===== config.mk =====
export PLATFORM = ihp-sg13g2
export DESIGN_NAME = noise_generator
export DESIGN_NICKNAME = d
export VERILOG_FILES = /design/src/rtl/noise_gen_pkg.sv /design/src/rtl/noise_generator_sin_rom.sv /design/src/rtl/noise_generator.sv
export SDC_FILE = /design/constraint.sdc
export NUM_CORES = 1
export LEC_CHECK = 0
export BUFFER_PORTS_ARGS = -buffer_cell sg13g2_buf_2
export CAP_MARGIN = 20
export CORE_ASPECT_RATIO = 0.5
export CORE_MARGIN = 20
export CORE_UTILIZATION = 30
export CTS_BUF_LIST = sg13g2_buf_8
export DETAILED_ROUTE_END_ITERATION = 8
export GPL_TIMING_DRIVEN = 1
export PLACE_DENSITY = 0.59
export SETUP_SLACK_MARGIN = 0.5
export SYNTH_ARGS = -nofsm -noshare
export SYNTH_HDL_FRONTEND = slang
export SYNTH_SLANG_ARGS = --single-unit

===== constraint.sdc =====
create_clock -name clk -period 3.15 [get_ports clk]
set_input_delay 0.4725 -clock clk [delete_from_list [all_inputs] [get_ports clk]]
set_output_delay 0.4725 -clock clk [all_outputs]
set_load 0.05 [all_outputs]

===== src/rtl/noise_gen_pkg.sv =====
// Shared constants for the noise/sine source block: LFSR defaults and the
// quarter-wave sine table with its full-circle lookup function.
package noise_gen_pkg;

    localparam int          LFSR_WIDTH   = 32;
    localparam logic [31:0] DEFAULT_SEED = 32'h0000_0001;
    localparam logic [31:0] LFSR_MASK    = 32'h8020_0003;

    localparam int          SIN_DEPTH = 256;
    localparam int          SIN_WIDTH = 8;
    localparam logic [7:0]  SIN_MID   = 8'd128;

    // round(128 + 127*sin(2*pi*k/256)) for k = 0..64
    localparam logic [7:0] SIN_QUARTER [0:64] = '{
        8'd128, 8'd131, 8'd134, 8'd137, 8'd140, 8'd144, 8'd147, 8'd150,
        8'd153, 8'd156, 8'd159, 8'd162, 8'd165, 8'd168, 8'd171, 8'd174,
        8'd177, 8'd179, 8'd182, 8'd185, 8'd188, 8'd191, 8'd193, 8'd196,
        8'd199, 8'd201, 8'd204, 8'd206, 8'd209, 8'd211, 8'd213, 8'd216,
        8'd218, 8'd220, 8'd222, 8'd224, 8'd226, 8'd228, 8'd230, 8'd232,
        8'd234, 8'd235, 8'd237, 8'd239, 8'd240, 8'd241, 8'd243, 8'd244,
        8'd245, 8'd246, 8'd248, 8'd249, 8'd250, 8'd250, 8'd251, 8'd252,
        8'd253, 8'd253, 8'd254, 8'd254, 8'd254, 8'd255, 8'd255, 8'd255,
        8'd255
    };

    // Second/fourth quadrants mirror the index; lower half negates about 128.
    function automatic logic [7:0] sin_value(input logic [7:0] k);
        logic [6:0] idx;
        logic [7:0] mag;
        idx = k[6] ? (7'd64 - {1'b0, k[5:0]}) : {1'b0, k[5:0]};
        mag = SIN_QUARTER[idx];
        return k[7] ? 8'(9'd256 - {1'b0, mag}) : mag;
    endfunction

endpackage


===== src/rtl/noise_generator_sin_rom.sv =====
// Sine lookup with a single output register; the address is not staged,
// so q reflects the address sampled at the previous rising edge.
module sin_rom
    import noise_gen_pkg::*;
(
    input  logic       clk,
    input  logic       rst_n,
    input  logic [7:0] address,
    output logic [7:0] q
);

    logic [7:0] q_d;
    logic [7:0] q_q;

    always_comb begin
        q_d = sin_value(address);
    end

    always_ff @(posedge clk or negedge rst_n) begin
        if (!rst_n) begin
            q_q <= SIN_MID;
        end else begin
            q_q <= q_d;
        end
    end

    assign q = q_q;

endmodule


===== src/rtl/noise_generator.sv =====
// Continuous noise and sine sources for the waveform selector: a 32-bit
// Galois LFSR whose state is the noise output, plus a registered sine lookup.
module noise_generator
    import noise_gen_pkg::*;
#(
    parameter logic [31:0] SEED      = noise_gen_pkg::DEFAULT_SEED,
    parameter logic [31:0] LFSR_MASK = noise_gen_pkg::LFSR_MASK
) (
    input  logic        clk,
    input  logic        rst_n,
    input  logic [7:0]  sin_address,
    output logic [7:0]  sin_q,
    output logic [31:0] noise
);

    // An all-zero seed would lock the LFSR, so it is replaced by the default.
    localparam logic [31:0] SEED_EFF = (SEED == 32'h0) ? DEFAULT_SEED : SEED;

    logic [31:0] lfsr_d;
    logic [31:0] lfsr_q;

    always_comb begin
        if (lfsr_q == 32'h0) begin
            lfsr_d = SEED_EFF;
        end else begin
            lfsr_d = (lfsr_q >> 1) ^ (lfsr_q[0] ? LFSR_MASK : 32'h0);
        end
    end

    always_ff @(posedge clk or negedge rst_n) begin
        if (!rst_n) begin
            lfsr_q <= SEED_EFF;
        end else begin
            lfsr_q <= lfsr_d;
        end
    end

    assign noise = lfsr_q;

    sin_rom u_sin_rom (
        .clk     (clk),
        .rst_n   (rst_n),
        .address (sin_address),
        .q       (sin_q)
    );

endmodule


==> results of run 1 <==
-- logic make-up (layout without fill, tap and decap cells) --
| logic type | after synthesis | after routing | synth area share |
|---|---|---|---|
| muxes | 4 | 4 | 0.0141 |
| AOI/OAI and AO/OA | 107 | 107 | 0.215 |
| DFF | 40 | 40 | 0.380 |
| and+or+nand+nor | 146 | 146 | 0.260 |
| buffers and inverters | 71 | 111 | 0.111 |
| xor gates and xnor gates | 7 | 7 | 0.0197 |
-- Yosys cell counts (all sizes together) --
master   n  area, sq um
nand2   16          116
nand2b  13          118
nor2b   11         99.8
mux2     4         72.6
nor3    11         99.8
xnor2    6         87.1
a22oi   10          108
inv     13         70.8
a21oi   32          290
and4     4         58.1
nand3    7         63.5
nor2    35          254
or2      9         81.6
a21o     7         88.9
dfrbpq  40         1960
or4      2         29.0
and2    10         90.7
o21ai   40          363
nand4    6         65.3
a221oi  18          261
and3     4         50.8
buf     58          501
nor4    13          152
xor2     1         14.5
nand3b   3         38.1
or3      2         25.4
-- final timing paths --
kind                                     start                       end  slack [ns]  cells after the start
max                             sin_address[1]  u_sin_rom.q[6]$_DFF_PN0_        0.90                     11
max reg2reg                 noise[3]$_DFF_PN0_        noise[0]$_DFF_PN1_        2.25                      5
max in group asynchronous                rst_n        noise[9]$_DFF_PN0_        2.13                      3
min in group asynchronous                rst_n       noise[17]$_DFF_PN0_        0.51                      1
min reg2reg                noise[11]$_DFF_PN0_       noise[10]$_DFF_PN0_        0.22                      0
min                        noise[11]$_DFF_PN0_       noise[10]$_DFF_PN0_        0.22                      0
-- per-stage QoR --
step	utilization	std cells
global route	0.348	415
CTS	0.348	415
floorplan	-	375
detailed placement	0.335	406
finish	0.348	415
global placement	0.335	406
-- state kept, by name (all words and copies together) (netlist names) --
register and flops:
noise 32, u_sin_rom.q 8
-- cell usage in the layout (no fill, tap or decap), drive strengths merged, types with 6 or more instances in the layout --
| cell type | instances |
|---|---|
| buf | 98 |
| o21ai | 40 |
| dfrbpq | 40 |
| nor2 | 35 |
| a21oi | 32 |
| a221oi | 18 |
| nand2 | 16 |
| inv | 13 |
| nand2b | 13 |
| nor4 | 13 |
| nor3 | 11 |
| nor2b | 11 |
| and2 | 10 |
| a22oi | 10 |
| or2 | 9 |
| a21o | 7 |
| nand3 | 7 |
| nand4 | 6 |
| xnor2 | 6 |
-- where the power goes --
| group | switching [mW] | internal [mW] |
|---|---|---|
| sequential | 0.00236 | 0.683 |
| clock | 0.120 | 0.209 |
| combinational | 0.144 | 0.0694 |
| total | 0.266 | 0.962 |
-- layout make-up --
type,instances,area share
Multi-Input combinational cell,264,0.469
Sequential cell,40,0.350
Timing Repair Buffer,89,0.131
Clock buffer,9,0.0379
Inverter,13,0.0126
-- layer usage --
| layer | global-route usage | vias up | wire length, um |
|---|---|---|---|
| Metal1 | - | 1418 | - |
| Metal2 | 0.120 | 1307 | 5710 |
| Metal3 | 0.0890 | 79 | 5610 |
| Metal4 | 0.000597 | 0 | 386 |
| Metal5 | 0 | - | 0 |
-- worst max-delay path, stage by stage --
cell and delay, ns:
buf_2 0.07, buf_1 0.16, buf_1 0.20, nor2_1 0.16
a22oi_1 0.13, o21ai_1 0.07, a221oi_1 0.19, a22oi_1 0.17
a221oi_1 0.36, and4_1 0.25, o21ai_1 0.07
==> impl_metrics.toml, run 1 <==
[clock_network]
cts.sink_count = 40
post-cts-setup-buffers = 0
ctsHtreeMaxLevel = 3
cts_tree = "done"
clk_pin_slew_ns = 0.03
cts_made_buffers = 9
ctsHoldBuffers = 0
cts_buffer_depth = 2
clock-root-buffer = "buf_8"
ctsResizeCount = 0
clk_latency_ns = 0.17

[pwr]
peakVddDrop_mv = 2.11
powerDensity_nw_per_um2 = 219
cellLeakagePower_nw = 677
p_total_mw = 1.23

[global_route]
grt_max_degree = 9
grt_pass1_vias = 2867
grt_pass1_wl_mm = 18.3
antenna_found_initial = 0
grt.total_usage = 0.0516
overflow = 0

[setup_path]
cp-start-kind = "input port"
arrival_ns = 2.30
path_class = "input port to flop"
critPathMaxFanout = 8
required_ns = 3.20
end_kind = "flop"

[logic_synthesis]
synth.net_count = 385
avgSynthCellArea_sq_um = 13.8
netlist_instances = 375
seq_area_frac_synth = 0.380
synth_cell_types = 30
syn_area_sq_um = 5160
ys_ff_latch = 40
yosys_warnings = 1

[die]
rows = 23
ios = 50
start_util = 0.320
coreArea_sq_um = 16100
n_tap_cell = 0
die_x_um = 225
fp.dieH_um = 133
die_area_sq_um = 29900

[sta]
holdWs_ns = 0.219
fin_tns_setup_ns = 0
finalMaxSlewViolations = 0
finalWorstSetupSlack_ns = 0.902
relSlewSlack = 0.859
fin_crit_ns = 2.25
fmax_mhz = 445
hold_violations = 0
drv_fanout = 0
worst_pin_slew_ns = 0.353
fin_skew_ns = 0.00157
setup_viol = 0
period_share = 0.714
rsz0062_at_grt = "no"

[detailed_routing]
vias_per_cell = 6.76
routed_wl_mm = 11.7
wire_per_inst_um = 28.2
postRouteAntennaNets = 0
drt_iter0_drc = 233
vias = 2804
dr.pass1.iters = 4
drc = 0

[placement]
port_buffers = 49
place.gp.congestion = 0.514
hpwlAfterDp_mm = 9.35
post_dp_cell_area_sq_um = 5390
post-place-ws_ns = 0.781

[final_layout]
nNetsFinal = 427
syn2layout_area_growth_pct = 8.65
diodes = 0
drive_above_1_share = 0.142
fillers = 1087
multiInputGateArea_sq_um = 2630
ff_latch_area_sq_um = 1960
final_cell_area_sq_um = 5610

[outcome]
status = "finished clean"

[hold_path]
hold_path.class = "flop to flop"

[job]
drv_cap = 0
No activity file was read; power rests on OpenSTA's default activity.
==> inputs of run 2 (changes only) <==
==> constraint.sdc (replaced) <==
create_clock -name clk -period 2.1 [get_ports clk]
set_input_delay 0.315 -clock clk [delete_from_list [all_inputs] [get_ports clk]]
set_output_delay 0.315 -clock clk [all_outputs]
set_load 0.05 [all_outputs]
==> run 2 against run 1 <==
  * Count of clock-buffer cells in the layout is the same
  * Largest power group unchanged
  * Final area grew 13%
  * Sequential power rose by 50%
  * Critical path depth is 2 higher
  * Largest cell class unchanged
  * Setup slack lost 0.44 ns
  * Core utilization up 4.6 points
  * Final cell count grew 12%
  * Clock power up 48%
  * Die area did not move
  * Hold slack got worse by 0.0051 ns
  * Register-to-register slack worse by 1.1 ns
  * Clock skew grew 0.00098 ns
==> impl_metrics.toml, run 2 (synthesis results as in run 1) <==
[final_layout]
final_common_cell = "buf_2"
fillers = 1056
most-common-layout-cells = "66 x buf_2, 61 x buf_1, 40 x o21ai_1, 40 x dfrbpq_1, 32 x nor2_1"
syn2layout_area_growth_pct = 23.0
drive_above_1_share = 0.223
diodes = 0
largest_reg_flops = 32
nNetsFinal = 478

[die]
fp.dieH_um = 133
die_area_sq_um = 29900
die_x_um = 225
start_util = 0.320
ios = 50
rows = 23
coreArea_sq_um = 16100
n_tap_cell = 0

[global_route]
overflow = 0
grt_pass1_vias = 3038
grt_pass1_wl_mm = 19.4
grt.total_usage = 0.0542
grt_max_degree = 9
antenna_found_initial = 0

[setup_path]
worst-path-buf-inv = 7
end_kind = "flop"
cp-start-kind = "input port"
cp_top_family = "compound AO/OA/AOI/OAI gates"
path_class = "input port to flop"
path_cells = "buf_8, buf_8, a221oi_1, o21ai_1, a221oi_1, a22oi_1, buf_1, buf_1, buf_1, buf_1, buf_2, a21oi_2, xor2_1"
critPathMaxFanout = 6
required_ns = 2.14
cpPeakStageDelay_ns = 0.22
arrival_ns = 1.68
startpoint = "sin_address[6]"
r2r-start = "noise[22]$_DFF_PN0_"
critPathSlowestCell = "a221oi_1"
cp_common_cell = "buf_1"

[clock_network]
clock-root-buffer = "buf_8"
clk_pin_slew_ns = 0.03
cts.sink_count = 40
cts_buffer_depth = 2
ctsHoldBuffers = 0
clk_latency_ns = 0.17
cts_made_buffers = 9
ctsHtreeMaxLevel = 3
cts_tree = "done"

[sta]
hold_violations = 0
fin_skew_ns = 0.00255
rsz0062_at_grt = "yes"
finalWorstSetupSlack_ns = 0.461
fin_tns_setup_ns = 0
relSlewSlack = 0.904
period_share = 0.780
finalMaxSlewViolations = 0
setup_viol = 0
fmax_mhz = 610
fin_crit_ns = 1.64
worst_pin_slew_ns = 0.241
drv_fanout = 0

[job]
drv_cap = 0

[detailed_routing]
routed_wl_mm = 12.4
drt_iter0_drc = 222
vias_per_cell = 6.68
wire_per_inst_um = 26.6
postRouteAntennaNets = 0
drc = 0
dr.pass1.iters = 4
vias = 3111

[pwr]
peakVddDrop_mv = 2.83
powerDensity_nw_per_um2 = 300
p_total_mw = 1.90
cellLeakagePower_nw = 642

[placement]
port_buffers = 49
hpwlAfterDp_mm = 9.67
post-place-ws_ns = 0.119
place.gp.congestion = 0.523

[hold_path]
worstHoldStart = "noise[13]$_DFF_PN0_"
hold_path.class = "flop to flop"

[outcome]
status = "finished clean"
## run 2: cell count changes in the layout (fill, tap and decap cells not counted), moves of 4 or more
| cell | change |
|---|---|
| buf_8 | +5 |
| buf_4 | +4 |
| buf_16 | +4 |
| buf_2 | +17 |
| buf_1 | +21 |
## run 2: cell type report
type / instances / area [sq um] / share of cell area
Multi-Input combinational cell: 264 / 2700 / 0.426
Sequential cell: 40 / 1960 / 0.309
Timing Repair Buffer: 140 / 1400 / 0.220
Clock buffer: 9 / 212 / 0.0334
Inverter: 13 / 74.4 / 0.0117
## run 2: final timing paths
check                                                 to  slack, ns  depth (start not counted)
worst max-delay path            u_sin_rom.q[1]$_DFF_PN0_       0.46                         13
worst min-delay path                 noise[12]$_DFF_PN0_       0.21                          0
worst max register to register        noise[0]$_DFF_PN1_       1.18                          5
worst min register to register       noise[12]$_DFF_PN0_       0.21                          0
max in group asynchronous            noise[18]$_DFF_PN0_       1.24                          3
min in group asynchronous             noise[2]$_DFF_PN0_       0.37                          1
## run 2: power breakdown
part	switching [mW]	internal, mW
combinational	0.232	0.154
sequential	0.00374	1.02
clock	0.175	0.314
## run 2: repair_timing
action | CTS | global route
pin swaps | 17 | 12
cloned | 0 | 0
setup buffers | 16 | 8
endpoints found under the setup margin | 6 | 7
resized for setup | 34 | 23
## run 2: per-stage QoR
step / util / cell area (sq um) / instances / hold slack [ns]
4_1_cts: 0.381 / 6140 / 458 / 0.214
6_report: 0.394 / 6350 / 466 / 0.214
3_3_place_gp: 0.349 / 5620 / 433 / 0.208
5_1_grt: 0.394 / 6350 / 466 / 0.223
3_5_place_dp: 0.349 / 5620 / 433 / 0.207
2_1_floorplan: - / 5190 / 375 / 0.200
## run 2: worst register-to-register path, stage delays in order, from the launching register on
cell      delay (ns)
dfrbpq_1        0.21
nor4_1          0.19
nand4_1         0.17
nor2_1          0.09
nor3_1          0.04
a21o_1          0.11
## run 2: metal layers
metal | GRT usage | up-vias | part of all wire | wire (um)
Metal4 | 0 | 0 | 0.062 | 765
Metal1 | - | 1526 | - | -
Metal2 | 0.132 | 1464 | 0.47 | 5850
Metal3 | 0.0896 | 121 | 0.47 | 5790
Metal5 | 0 | - | 0 | 0
==> inputs of run 3 (changes only) <==
--- a/config.mk
+++ b/config.mk
@@ -5,6 +5,7 @@
 export SDC_FILE = /design/constraint.sdc
 export NUM_CORES = 1
 export LEC_CHECK = 0
+export ABC_AREA = 1
 export BUFFER_PORTS_ARGS = -buffer_cell sg13g2_buf_2
 export CAP_MARGIN = 20
 export CORE_ASPECT_RATIO = 0.5
@@ -13,7 +14,7 @@
 export CTS_BUF_LIST = sg13g2_buf_8
 export DETAILED_ROUTE_END_ITERATION = 8
 export GPL_TIMING_DRIVEN = 1
-export PLACE_DENSITY = 0.59
+export PLACE_DENSITY = 0.63
 export SETUP_SLACK_MARGIN = 0.5
 export SYNTH_ARGS = -nofsm -noshare
 export SYNTH_HDL_FRONTEND = slang
==> constraint.sdc (replaced) <==
create_clock -name clk -period 1.4 [get_ports clk]
set_input_delay 0.21 -clock clk [delete_from_list [all_inputs] [get_ports clk]]
set_output_delay 0.21 -clock clk [all_outputs]
set_load 0.05 [all_outputs]
==> run 3 against run 2 <==
  * The run now ends with setup timing unresolved
  * Hold slack barely moved
  * Final cell count fell by 14%
  * Sequential share of layout area rose by 6.3 points
  * Core utilization rose by 5.1 points
  * First-iteration DRC count fell by 62%
  * Synthesized cell count fell by 32%
  * Largest cell class is now flip-flops and latches
  * Largest power group unchanged
  * Highest routed layer unchanged
==> impl_metrics.toml, run 3 <==
[logic_synthesis]
synth_cell_types = 25
synth_top_area_frac = 0.521
seq_area_frac_synth = 0.521
avgSynthCellArea_sq_um = 14.7
yosys_warnings = 1
synth.net_count = 266
ys_ff_latch = 40
syn_area_sq_um = 3760
synthTopCellsByCount = "59 x nand2_1, 40 x dfrbpq_1, 29 x buf_1"
yosys.area.top_type = "dfrbpq_1"
netlist_instances = 256
yosysMostFrequentCell = "nand2_1"
yosys-top-cells-area = "dfrbpq_1 52%, nand2_1 11%, buf_1 5.6%, nor2_1 5.2%, nand3_1 4.1%"
ys.flop_type = "dfrbpq_1"

[sta]
fmax_mhz = 643
period_share = 1.11
finalWorstSetupSlack_ns = -0.155
finalMaxSlewViolations = 0
fin_crit_ns = 1.56
worst_pin_slew_ns = 0.222
fin_tns_setup_ns = -0.908
setup_viol = 8
rsz0062_at_grt = "yes"
relSlewSlack = 0.912
fin_skew_ns = 0.00339
hold_violations = 0
drv_fanout = 0

[clock_network]
clk_latency_ns = 0.17
cts_buffer_depth = 2
ctsHtreeMaxLevel = 3
cts_made_buffers = 9
ctsHoldBuffers = 0
cts_tree = "done"
cts.sink_count = 40
clk_pin_slew_ns = 0.03
clock-root-buffer = "buf_8"

[final_layout]
largest_reg_flops = 32
diodes = 0
final_cells = 399
syn2layout_area_growth_pct = 41.4
nNetsFinal = 405
final_common_cell = "buf_1"
final_cell_area_sq_um = 5320
most-common-layout-cells = "92 x buf_1, 65 x buf_2, 45 x nand2_1"
drive_above_1_share = 0.318

[placement]
place.gp.congestion = 0.507
hpwlAfterDp_mm = 6.27
post_dp_cell_area_sq_um = 4620
post-place-ws_ns = -0.385
dp_cells = 360
port_buffers = 49

[pwr]
cellLeakagePower_nw = 444
p_clk_frac = 0.260
p_total_mw = 2.97
comb_power_share = 0.207
p_switching_mw = 0.664
intPower_mw = 2.31
powerDensity_nw_per_um2 = 559
power_switching_share = 0.223
peakVddDrop_mv = 6.10
seqPwrFrac = 0.533

[die]
n_tap_cell = 0
coreArea_sq_um = 11900
ios = 50
fp.dieH_um = 119
die_x_um = 198
rows = 20
die_area_sq_um = 23600
start_util = 0.315

[setup_path]
required_ns = 1.45
end_kind = "flop"
critPathMaxFanout = 6
cp-start-kind = "input port"
path_class = "input port to flop"
arrival_ns = 1.60

[detailed_routing]
vias = 2047
drt_iter0_drc = 85
drc = 0
vias_per_cell = 5.13
postRouteAntennaNets = 0
dr.pass1.iters = 4
routed_wl_mm = 8.22
wire_per_inst_um = 20.6

[global_route]
grt_pass1_vias = 1985
antenna_found_initial = 0
overflow = 0
grt_pass1_wl_mm = 12.4
grt.total_usage = 0.0458
grt_max_degree = 9

[outcome]
violations = "setup timing"
status = "finished, violations left"

[job]
drv_cap = 0

[hold_path]
hold_path.class = "flop to flop"
==> run 3: cell count changes after synthesis, sizes merged, moves of 7 or more <==
cell | before | now
nor2b | 11 | 4
nand2b | 13 | 2
nand3 | 7 | 17
and2 | 10 | 0
a21oi | 32 | 14
buf | 58 | 32
or2 | 9 | 1
o21ai | 40 | 6
inv | 13 | 20
a22oi | 10 | 0
a221oi | 18 | 0
nand2 | 16 | 60
==> run 3: metrics by stage <==
stage / hold slack, ns / util
final: 0.214 / 0.445
after global routing: 0.220 / 0.445
after CTS: 0.214 / 0.428
after detailed placement: 0.209 / 0.387
after floorplan: 0.199 / -
after global placement: 0.207 / 0.387
==> run 3: cell families after synthesis <==
| kind of cell | Yosys count | synth area share |
|---|---|---|
| AOI/OAI and AO/OA | 21 | 0.0531 |
| and+or+nand+nor | 132 | 0.287 |
| buffers and inverters | 52 | 0.0960 |
| DFF | 40 | 0.521 |
| xor gates and xnor gates | 11 | 0.0425 |
==> run 3: final timing paths <==
kind | start | slack (ns) | to | cells past startpoint
max | sin_address[1] | -0.16 | u_sin_rom.q[4]$_DFF_PN0_ | 16
min | noise[16]$_DFF_PN0_ | 0.21 | noise[15]$_DFF_PN0_ | 0
max reg2reg | noise[24]$_DFF_PN0_ | 0.46 | noise[0]$_DFF_PN1_ | 6
min reg2reg | noise[16]$_DFF_PN0_ | 0.21 | noise[15]$_DFF_PN0_ | 0
max in group asynchronous | rst_n | 0.71 | noise[24]$_DFF_PN0_ | 3
min in group asynchronous | rst_n | 0.40 | noise[21]$_DFF_PN0_ | 2
==> run 3: final cells by class <==
class	count	area, sq um
inverters	20	114
fillers	745	6620
clock inverters	6	32.7
clock buffers	9	212
repair buffers	160	1370
flip-flops and latches	40	1970
multi-input cells	164	1610
==> run 3: per-layer routing <==
layer	global-route usage	wire, um	vias to the layer above
Metal5	0	0	-
Metal4	0	241	0
Metal3	0.0674	3330	53
Metal2	0.123	4650	879
Metal1	-	-	1115
==> run 3: timing repair <==
item / CTS / global route
setup buffers: 12 / 12
setup endpoints to repair: 9 / 9
gates resized for setup: 23 / 30
pin swaps: 19 / 31
==> run 3: critical path, stage by stage <==
cell and delay (ns):
buf_16 0.06, nor2_2 0.11, buf_1 0.10, buf_2 0.09, nor3_2 0.04, nor2_2 0.15, nand2_2 0.09, nand2_2 0.06
a21oi_2 0.07, nand2_2 0.04, nand3_1 0.09, nor2_2 0.07, nand3_1 0.11, o21ai_1 0.13, buf_1 0.10, xor2_1 0.09
==> run 3: power by group through the flow <==
stage / clock network [mW] / logic [mW] / registers [mW]
after floorplan: 0 / 0.222 / 1.70
after global placement: 0 / 0.531 / 1.59
after detailed placement: 0 / 0.538 / 1.59
after CTS: 0.788 / 0.566 / 1.58
after global routing: 0.842 / 0.668 / 1.59
final: 0.772 / 0.615 / 1.59
